==> config.mk <==
export PLATFORM = asap7
export DESIGN_NAME = ms_alu_sequencer
export DESIGN_NICKNAME = d
export VERILOG_FILES = /design/src/rtl/ms_alu_sequencer.sv
export SDC_FILE = /design/constraint.sdc
export NUM_CORES = 1
export LEC_CHECK = 0
export CAP_MARGIN = 5
export CORE_ASPECT_RATIO = 1.75
export CORE_MARGIN = 1
export CORE_UTILIZATION = 38
export CORNER = TC
export DETAILED_ROUTE_END_ITERATION = 7
export DONT_BUFFER_PORTS = 1
export PLACE_DENSITY = 0.58
export SYNTH_ARGS = -nofsm -noshare
export SYNTH_HDL_FRONTEND = slang
export SYNTH_SLANG_ARGS = --single-unit
==> constraint.sdc <==
# times in ps, capacitances in fF
create_clock -name CLKb -period 232 [get_ports CLKb]
set_input_delay 11.6 -clock CLKb [delete_from_list [all_inputs] [get_ports CLKb]]
set_output_delay 11.6 -clock CLKb [all_outputs]
set_load 1 [all_outputs]
==> src/rtl/ms_alu_sequencer.sv <==
// ms_alu_sequencer: drives msALU and register-file strobes so that Rx <- f(Rx, Ry); state moves on the CLKb falling edge.
// Start->Done takes 1 cycle (LDI/MOV) or 4 cycles (ALU ops); Start is accepted only while Ready, otherwise ignored.
module ms_alu_sequencer #(
   parameter int RW   = 3,
   parameter int IW   = 3 + 2*RW + 1,
   parameter int NREG = 2**RW
) (
   input  logic            CLKb,
   input  logic            RSTb,
   input  logic [IW-1:0]   Instr,
   input  logic            Start,
   output logic            Ready,
   output logic            Done,
   output logic            IRin,
   output logic [NREG-1:0] Rin,
   output logic [NREG-1:0] Rout,
   output logic            ExtOut,
   output logic            QOut,
   output logic            Ain,
   output logic            Gin,
   output logic            Gout,
   output logic [2:0]      ALUControl
);

   localparam logic [2:0] S_IDLE = 3'd0;
   localparam logic [2:0] S_T1   = 3'd1;
   localparam logic [2:0] S_T2   = 3'd2;
   localparam logic [2:0] S_T3   = 3'd3;
   localparam logic [2:0] S_T4   = 3'd4;

   localparam logic [2:0] OP_MOV = 3'b110;
   localparam logic [2:0] OP_LDI = 3'b111;

   logic [2:0]      state;
   logic [2:0]      state_nxt;
   logic [IW-1:1]   ir;
   logic [2:0]      op;
   logic [RW-1:0]   rx;
   logic [RW-1:0]   ry;
   logic [NREG-1:0] rx_oh;
   logic [NREG-1:0] ry_oh;
   logic            alu_op;
   logic            unused_rsvd;

   // The reserved instruction bit is never stored, so it cannot influence anything.
   assign unused_rsvd = Instr[0];

   assign op     = ir[IW-1 -: 3];
   assign rx     = ir[IW-4 -: RW];
   assign ry     = ir[IW-4-RW -: RW];
   assign rx_oh  = NREG'(1) << rx;
   assign ry_oh  = NREG'(1) << ry;
   assign alu_op = (op != OP_MOV) && (op != OP_LDI);

   always_comb begin
      state_nxt = S_IDLE;
      case (state)
         S_IDLE:  state_nxt = Start ? S_T1 : S_IDLE;
         S_T1:    state_nxt = alu_op ? S_T2 : S_IDLE;
         S_T2:    state_nxt = S_T3;
         S_T3:    state_nxt = S_T4;
         S_T4:    state_nxt = S_IDLE;
         default: state_nxt = S_IDLE;
      endcase
   end

   always_ff @(negedge CLKb or negedge RSTb) begin
      if (!RSTb) begin
         state <= S_IDLE;
         ir    <= '0;
      end else begin
         state <= state_nxt;
         if (state == S_IDLE && Start) begin
            ir <= Instr[IW-1:1];
         end
      end
   end

   always_comb begin
      Ready      = (state == S_IDLE);
      Done       = 1'b0;
      Rin        = '0;
      Rout       = '0;
      ExtOut     = 1'b0;
      QOut       = 1'b0;
      Ain        = 1'b0;
      Gin        = 1'b0;
      Gout       = 1'b0;
      ALUControl = 3'b000;
      case (state)
         S_T1: begin
            if (op == OP_LDI) begin
               ExtOut = 1'b1;
               Rin    = rx_oh;
               Done   = 1'b1;
            end else if (op == OP_MOV) begin
               Rout   = ry_oh;
               Rin    = rx_oh;
               Done   = 1'b1;
            end else begin
               Rout       = rx_oh;
               Ain        = 1'b1;
               ALUControl = op;
            end
         end
         S_T2: begin
            Rout       = ry_oh;
            Gin        = 1'b1;
            ALUControl = op;
         end
         S_T3: begin
            Gout       = 1'b1;
            ALUControl = op;
         end
         S_T4: begin
            QOut       = 1'b1;
            Rin        = rx_oh;
            Done       = 1'b1;
            ALUControl = op;
         end
         default: ;
      endcase
   end

   // Held low during reset so an external IR mirror never captures while the sequencer is cleared.
   assign IRin = Start && Ready && RSTb;

endmodule
==> results.md, run 1 <==
- Status: finished with violations
- Violated checks: setup timing
- Clk sink count: 12
- Register area: 4.55 um2
- Clk pwr share: around a tenth
- Routed Wire Length: approximately 350 um
- WHS Path Cells: 1
- Post-Syn Instances: approximately 120
- TritonCTS buffer count: 3
- Final hold vios: 0
- Die H: a little over 10 um
- Crit path kind: reg2out
- Pwr Total: 0.000767 W
- Detail Placement HPWL: 289 um
- Post-synthesis xor/xnor area fraction: 0%
- Crit-path max FO: 4
- Core Rows: 29
- Crit end category: output pin
- Area of the multi-input gates: 9.19 um2
- Power Internal: ~0.00046 W
- Top Ports: 40
- Fin nets: just under 200
- Synth Flop Type: DFFASRHQNx1
- Grt ovf: 0
- Largest net degree at the start of global routing: 14
- Worst hold slack: around 40 ps
- First-pass GRT wire length: 562 um
- Data required, critical path: roughly 220 ps
- PD cells: roughly 34,000 mW/mm2
- Hold wc startpoint: Start
- DR vias: between 1,000 and 1,500
- Final WS setup: -150 ps
- Reg2Reg Setup Slack: 2 ps
- Drt wl/cell: around 1.4 um
- Simple-gate share of the synthesized area: between 30% and 40%
- Gr usage total: under 10%
- Lkg Pwr: ~19 nW
- # port buffers: 0
- Routability congestion estimate: 0.521
- Main combinational cell family by area after synthesis: simple AND/OR/NAND/NOR gates
- Residual DRC: 0
- Yosys cell types: 23
- Worst R2R Start: state[0]
- Combinational fraction of design power: between 70 and 80%
- Compound-Gate Fraction of Synth Area: around 27%
- Sequential share of the synthesized area: a little under a third
- Chip width: about 6.6 um
- Yosys warnings: 1
- Maxcap violations: 0
- Clk slew on worst S/H paths: between 10 and 15 ps
- Asr flop ratio synth: between 90% and 100%
- Worst Max-Slew Pin Slew: 52.8 ps
- Switching share of total power: roughly two fifths
- Worst reg2reg path depth: 6
- Routed wl M3: just over 200 um
- Startpoint types: flop
- Clock buffer depth: 2
- CTS H-tree lvls: 1
- Sequential power share: between 10% and 20%
- Yosys top cell area share: a little under a third
- Routed Antenna Nets: 0
- Count leader, synth: NOR2x1
- CTS Root Cell: BUFx2
- Post-route setup TNS: -3608 ps
- CTS Hold Bufs: 0
- Initial Util: 40.0%
- Vias in the first global route: ~1,400
- Filler cells: between 200 and 250
- M2 WL: roughly 96 um
- CTS tree: done
- Die Area: between 60 and 70 um2
- Post-Syn Area per Cell: 0.122 um2
- Via-per-instance ratio: 5.41
- Peak supply drop: 0.0100 V
- Critical Path AT: around 370 ps
- M4 Routed Length: about 36 um
- Slew Limit Fails: 0
- Share of layout cells above drive strength 1: 47.5%
- RSZ-0062 raised after global routing: yes
- Hold Crit Class: in2out
- Max transition margin: between 80% and 90%
- Initial DRC count: 33
- #FFs+latches synth: 12
- DRT Pass-1 Iters: 2
- Cell taking the most area after synthesis: DFFASRHQNx1
- Switch Pwr: around 0.00031 W
- Adder-Cell Fraction of Synth Area: 0%
- Top post-synthesis cells by area: DFFASRHQNx1 (32%), OA21x2 (9.2%), NOR2x1 (9.1%), AND3x1 (7.3%), AO21x1 (6.1%)
- Final setup viols: 27
- Post-Syn Area: 14.4 um2
- Antenna Cells: 0
- Setup Skew: 4.63 ps
- Worst skew pair latency: 56 ps
- RR Endpoint: ir[6]
- CORE AREA: 35.9 um2
- Worst Hold Path EP: IRin
- Commonest cells in the netlist: NOR2x1 (15), OA21x2 (13), AND3x1 (12), DFFASRHQNx1 (12), AO21x1 (10)
- Layout area overhead: 55.6%
[cells by family after synthesis]
logic type      count (synthesis)
compound gates                 37
buf+inv                        19
flops                          12
other cells                     1
simple gates                   49
[repair_timing]
action,CTS,global route
gates cloned,2,0
setup endpoints to repair,36,35
pin swaps,13,11
setup buffers,7,0
resized for setup,18,7
[per-layer routing]
layer,vias to the layer above,track usage [%],part of all wire (%)
M7,-,0,0
M6,0,0,0
M5,0,2.64,4.0
M4,19,2.70,10
M3,68,15.5,58
M2,690,10.3,28
M1,527,-,-
[final cells by class]
type / instances / share of cell area, %
Multi-Input combinational cell: 87 / 41.1
Sequential cell: 12 / 20.4
Inverter: 9 / 2.15
Clock buffer: 4 / 1.89
Tie cell: 12 / 2.35
Tap cell: 58 / 7.57
Clock inverter: 12 / 2.35
Timing Repair Buffer: 47 / 22.2
[sequential cells by signal, indices dropped and copies added, names as in the netlist]
| name | count |
|---|---|
| state | 3 |
| ir | 9 |
[per-stage QoR]
stage               cell area [um2]  worst slack, ps  utilization, %  cells
floorplan                      15.1             -104               -    129
global placement               19.2            -85.9            53.3    217
detailed placement             19.2            -87.7            53.3    217
CTS                            21.9             -148            60.9    241
global route                   22.4             -158            62.2    241
finish                         22.4             -150            62.2    241
[critical path, cell delays in order, from the launching register on]
cell and delay, ps:
DFFASRHQNx1 71, NOR2x1 26, AND5x1 43, OA21x2 26
AO33x2 31
[how the worst max path moves through the flow]
stage,start,to,slack [ps],cells after the start
after global placement,ir[9],Rin[6],-86,4
after floorplan,ir[9],Rin[0],-104,5
final,ir[8],Rout[2],-150,4
after global routing,ir[8],Rout[2],-158,4
after CTS,ir[9],Rin[2],-148,4
after detailed placement,ir[9],Rin[2],-88,4
[power groups by stage]
stage / logic, W / registers [W] / clock network [W]
floorplan: 0.000323 / 0.000138 / 0.0000127
global placement: 0.000452 / 0.000133 / 0.0000127
detailed placement: 0.000457 / 0.000134 / 0.0000127
CTS: 0.000528 / 0.000133 / 0.0000781
global route: 0.000577 / 0.000136 / 0.0000827
finish: 0.000554 / 0.000134 / 0.0000782
[cells in the final DEF, fill, tap and decap left out, types with 3 or more instances in the layout]
| cell type | instances |
|---|---|
| INVx1 | 17 |
| NAND2x1 | 9 |
| OR3x1 | 3 |
| TIEHIx1 | 12 |
| AND3x1 | 6 |
| BUFx6f | 12 |
| AO32x1 | 6 |
| DFFASRHQNx1 | 12 |
| AND3x4 | 6 |
| NOR2x1 | 15 |
| BUFx3 | 33 |
| OA21x2 | 13 |
| AND2x2 | 4 |
| INVx2 | 3 |
| AO21x1 | 10 |
| BUFx2 | 4 |
No activity file was read; power rests on OpenSTA's default activity.
==> inputs of run 2 (changes only) <==
BUFFER_PORTS_ARGS = -buffer_cell BUFx4_ASAP7_75t_R   (was not set)
DONT_BUFFER_PORTS = not set   (was 1)
PLACE_DENSITY = not set   (was 0.58)
==> run 2 against run 1 <==
The run still ends with setup timing unresolved. Critical endpoint is now Rin[4]. Setup slack worse by 20 ps. Register-to-register slack worse by 46 ps. Critical path depth is 1 higher. Highest routed layer unchanged. Hold slack better by 35 ps. Count of clock-buffer cells in the layout is 1 lower.
==> results.md, run 2 (synthesis results as in run 1) <==
- Via-per-instance ratio: between 5 and 6
- Slew Limit Fails: 0
- CTS H-tree lvls: 1
- Chip width: around 6.6 um
- # port buffers: 38
- Hold Crit Class: in2async
- TritonCTS buffer count: 3
- Grt ovf: 0
- Routed Antenna Nets: 0
- Layout area overhead: 77.9%
- Routability congestion estimate: ~0.53
- Lkg Pwr: between 20 and 25 nW
- Placed Area: about 22 um2
- Combinational fraction of design power: 74.7%
- Clk slew on worst S/H paths: approximately 12 ps
- Antenna Cells: 0
- Crit-path cells: OR2x2 > OR3x1 > AO21x2 > NOR2x1 > BUFx4f
- Gr usage total: slightly above 7%
- Post-route setup TNS: -4527 ps
- Largest net degree at the start of global routing: 14
- Clk pwr share: under 10%
- Util after Layout: between 70% and 80%
- RSZ-0062 raised after global routing: yes
- Clk sink count: 12
- Worst Max-Slew Pin Slew: approximately 65 ps
- Critical Path AT: 390 ps
- Final setup viols: 37
- Peak supply drop: just over 0.008 V
- Slowest-stage cell, CP: DFFASRHQNx1
- Worst R2R Start: state[1]
- CTS tree: done
- Most frequent cells in the layout: BUFx3 (30), BUFx4f (21), INVx1 (18)
- Worst skew pair latency: ~55 ps
- Data required, critical path: 220 ps
- Share of layout cells above drive strength 1: 54.2%
- Initial Util: 40.0%
- Die Area: ~67 um2
- Top Ports: 40
- Final Cell Area: around 26 um2
- Fin nets: ~230
- Drt wl/cell: 1.43 um
- Fin cells: between 200 and 300
- First-pass GRT wire length: ~610 um
- PD cells: slightly above 30,000 mW/mm2
- Placed cell count: 247
- Core Rows: 29
- Switch Pwr: around 0.00032 W
- DR vias: about 1,400
- Crit end category: output pin
- Setup Skew: 4.84 ps
- Pre-CTS setup slack: -114 ps
- Worst reg2reg path depth: 8
- Power Internal: 0.000476 W
- Reg2Reg Setup Slack: -43 ps
- Vias in the first global route: 1,503
- Sequential power share: ~18%
- DRT Pass-1 Iters: 2
- Clock buffer depth: 2
- Status: finished with violations
- Die H: 10.1 um
- Max transition margin: 79.8%
- Final WS setup: -170 ps
- Final hold vios: 0
- Crit path kind: reg2out
- Startpoint types: flop
- Routed Wire Length: about 390 um
- Switching share of total power: 40.0%
- Initial DRC count: 23
- Largest stage delay on the critical path: about 70 ps
- CTS Root Cell: BUFx2
- Max FFs per register: 9
- Maxcap violations: 0
- Residual DRC: 0
- Biggest regs: ir: 9 flops, state: 3 flops
- Largest Register: ir
- Detail Placement HPWL: roughly 310 um
- Crit-path max FO: 7
- Commonest non-fill, non-tap cell in the layout: BUFx3
- Violated checks: setup timing
- CORE AREA: around 36 um2
- RR Endpoint: ir[3]
==> run 2: changes by cell type in the layout (fill, tap and decap cells not counted), sizes merged <==
| cell | previous run | this run |
|---|---|---|
| BUF | 51 | 80 |
==> run 2: worst max path at each step <==
stage           from  endpoint  cells after the start
6_report       ir[8]    Rin[4]                      5
5_1_grt        ir[8]    Rin[0]                      5
4_1_cts        ir[8]    Rin[4]                      5
3_5_place_dp   ir[8]   Rout[2]                      5
3_3_place_gp   ir[9]   Rout[2]                      5
2_1_floorplan  ir[9]    Rin[0]                      5
==> run 2: power by group through the flow <==
| stage | registers [W] | clock network, W | logic, W |
|---|---|---|---|
| floorplan | 0.000138 | 0.0000127 | 0.000323 |
| global placement | 0.000144 | 0.0000127 | 0.000486 |
| detailed placement | 0.000145 | 0.0000127 | 0.000490 |
| CTS | 0.000142 | 0.0000580 | 0.000548 |
| global route | 0.000145 | 0.0000627 | 0.000616 |
| finish | 0.000143 | 0.0000582 | 0.000593 |
==> run 2: layer usage <==
| metal | up-vias | global-route usage [%] | part of all wire, % | routed length, um |
|---|---|---|---|---|
| M1 | 586 | - | - | - |
| M2 | 750 | 11.1 | 29 | 113 |
| M3 | 90 | 17.2 | 58 | 225 |
| M4 | 18 | 2.96 | 9.1 | 35 |
| M5 | 0 | 2.52 | 2.6 | 10 |
| M6 | 0 | 0 | 0 | 0 |
| M7 | - | 0 | 0 | 0 |
==> run 2: repair_timing <==
| item | 4_1_cts | 5_1_grt |
|---|---|---|
| cloned | 1 | 1 |
| pin swaps | 19 | 25 |
| endpoints found under the setup margin | 36 | 36 |
| gates resized for setup | 35 | 14 |
| setup buffers | 3 | 5 |
| hold buffers | 0 | 0 |
==> run 2: final cells by class <==
type | count | area, um2
clock inverter | 12 | 0.525
clock buffer | 3 | 0.219
sequential | 12 | 4.55
tap | 58 | 1.69
tie | 12 | 0.525
fill | 221 | 10.4
inverter | 9 | 0.467
multi-input combinational | 87 | 9.16
timing repair buffer | 77 | 8.41
==> run 2: stage by stage <==
stage / total power, W / hold slack [ps]
floorplan: 0.000473 / 36.9
global placement: 0.000643 / 95.6
detailed placement: 0.000648 / 96.0
CTS: 0.000748 / 75.9
global route: 0.000824 / 72.8
finish: 0.000794 / 75.0
==> run 2: critical path, delay by kind of cell, from the launching register on <==
| kind | cells | cell delay [ps] |
|---|---|---|
| simple gates | 3 | 93 |
| compound gates | 1 | 36 |
| flops | 1 | 70 |
| buf+inv | 1 | 19 |
==> inputs of run 3 (changes only) <==
clock period = 390 ps   (was 232 ps; I/O delays follow)
==> run 3 against run 2 <==
The run still ends with setup timing unresolved. Global-route usage shrank 0.37 points. Via count down 0.69%. Register-to-register slack better by 170 ps. First-iteration DRC count increased by 48%. Critical path depth stayed put. Clock power down 20%. Total power down 43%. Clock skew grew 0.50 ps. Critical path type unchanged. Largest power group unchanged. Highest routed layer unchanged.
==> results.md, run 3 (synthesis results as in run 1) <==
- Status: finished with violations
- Violated checks: setup timing
- Largest Register: ir
- Most frequent cells in the layout: BUFx3 (32), INVx1 (18), BUFx4f (18)
- Max transition margin: roughly four fifths
- Sequential power share: a little under a fifth
- Detail Placement HPWL: 298 um
- Fin nets: 223
- Util after Layout: 68.1%
- Crit-path cells: INVx2 > AND5x1 > OA21x2 > AO33x2 > BUFx6f
- Top Ports: 40
- Setup Skew: about 5.3 ps
- Maxcap violations: 0
- Initial DRC count: 34
- # port buffers: 38
- Slew Limit Fails: 0
- Routability congestion estimate: 0.505
- Startpoint types: flop
- Worst Max-Slew Pin Slew: 63.4 ps
- Final WS setup: -96.5 ps
- Initial Util: about two fifths
- Slowest-stage cell, CP: DFFASRHQNx1
- Pre-CTS setup slack: -45.4 ps
- Via-per-instance ratio: 5.37
- CTS Root Cell: BUFx2
- Hold Crit Class: reg2reg
- Clock buffer depth: 2
- Die Area: between 60 and 70 um2
- Power Internal: between 0.0002 and 0.0003 W
- Clk pwr share: between 10% and 20%
- Largest stage delay on the critical path: between 70 and 80 ps
- Final hold vios: 0
- Clk sink count: 12
- CTS tree: done
- Vias in the first global route: between 1,000 and 1,500
- Biggest regs: ir: 9 flops, state: 3 flops
- Switch Pwr: around 0.00018 W
- M2 WL: around 110 um
- Filler cells: 223
- Crit-path max FO: 4
- Die H: between 10 and 15 um
- Core Rows: 29
- Grt ovf: 0
- Routed wl M3: ~200 um
- DRT Pass-1 Iters: 2
- TritonCTS buffer count: 3
- Gr usage total: around 6.7%
- Drt wl/cell: roughly 1.3 um
- RSZ-0062 raised after global routing: yes
- Share of layout cells above drive strength 1: about 53%
- M4 Routed Length: 31 um
- Layout area overhead: 70.4%
- PD cells: about 18,000 mW/mm2
- CTS H-tree lvls: 1
- CTS Hold Bufs: 0
- Residual DRC: 0
- First-pass GRT wire length: 583 um
- Routed Antenna Nets: 0
- Clk slew on worst S/H paths: ~12 ps
- Routed Wire Length: between 300 and 400 um
- Reg2Reg Setup Slack: ~130 ps
- Final setup viols: 27
- WP buf/inv: 2
- Worst hold slack: roughly 95 ps
- Switching share of total power: between 30% and 40%
- Crit path kind: reg2out
- DR vias: 1,434
- CORE AREA: 35.9 um2
- Commonest non-fill, non-tap cell in the layout: BUFx3
- Lkg Pwr: between 20 and 25 nW
- Antenna Cells: 0
- Critical Path AT: about 470 ps
- Worst skew pair latency: around 57 ps
- Max FFs per register: 9
- Crit end category: output pin
- Largest net degree at the start of global routing: 14
- CP top delay family: flip-flops
- Data required, critical path: between 300 and 400 ps
- Combinational fraction of design power: 71.0%
- Chip width: approximately 6.6 um
- Peak supply drop: between 0.004 and 0.005 V
## run 3: cell count changes in the layout (fill, tap and decap cells not counted), moves of 2 or more
| cell | delta |
|---|---|
| BUFx6f | -4 |
| BUFx4f | -3 |
| BUFx3 | +2 |
| AND3x4 | -2 |
| BUFx4 | +3 |
## run 3: path summary, 6_finish.rpt
kind                       startpoint        to  cells past startpoint
min                             ir[3]     ir[3]                      3
min in group asynchronous        RSTb  state[2]                      1
max                          state[0]   Rout[2]                      5
max in group asynchronous        RSTb     ir[5]                      1
max reg2reg                  state[2]     ir[3]                      6
min reg2reg                     ir[3]     ir[3]                      3
## run 3: final cells by class
class / instances / area (um2) / area share, %
inverter: 9 / 0.437 / 1.79
multi-input combinational: 86 / 8.62 / 35.2
tap: 58 / 1.69 / 6.91
tie: 12 / 0.525 / 2.15
sequential: 12 / 4.55 / 18.6
clock buffer: 4 / 0.423 / 1.73
timing repair buffer: 74 / 7.70 / 31.5
clock inverter: 12 / 0.525 / 2.15
## run 3: worst min-delay path: cells and delay by family, from the launching register on
kind / cells / cell delay (ps)
and+or+nand+nor: 1 / 8
buffers and inverters: 1 / 23
AOI/OAI and AO/OA: 1 / 15
DFF: 1 / 63
## run 3: layer usage
| metal | GRT usage (%) | share of wire (%) | vias up |
|---|---|---|---|
| M7 | 0 | 0 | - |
| M6 | 0 | 0 | 0 |
| M5 | 3.08 | 4.0 | 0 |
| M4 | 3.35 | 8.8 | 31 |
| M3 | 14.9 | 56 | 83 |
| M2 | 11.2 | 31 | 742 |
| M1 | - | - | 578 |
## run 3: timing repair
action	4_1_cts	5_1_grt
gates resized for setup	25	11
setup buffers	3	4
setup endpoints to repair	27	27
pin swaps	20	6
## run 3: through the flow
| stage | instance area (um2) | TNS, ps | power [W] | std cells |
|---|---|---|---|---|
| 6_report | 24.5 | -2214 | 0.000449 | 267 |
| 5_1_grt | 24.5 | -2465 | 0.000469 | 267 |
| 4_1_cts | 23.7 | -2202 | 0.000434 | 263 |
| 3_5_place_dp | 21.9 | -743 | 0.000378 | 245 |
| 3_3_place_gp | 21.9 | -710 | 0.000377 | 245 |
| 2_1_floorplan | 14.9 | -408 | 0.000277 | 129 |
## run 3: power by group through the flow
stage                     Sequential (W)   Clock (W)  Combinational (W)
after floorplan                0.0000820  0.00000757           0.000187
after global placement         0.0000841  0.00000757           0.000285
after detailed placement       0.0000844  0.00000757           0.000286
after CTS                      0.0000829   0.0000475           0.000304
after global routing           0.0000852   0.0000507           0.000333
final                          0.0000835   0.0000468           0.000319
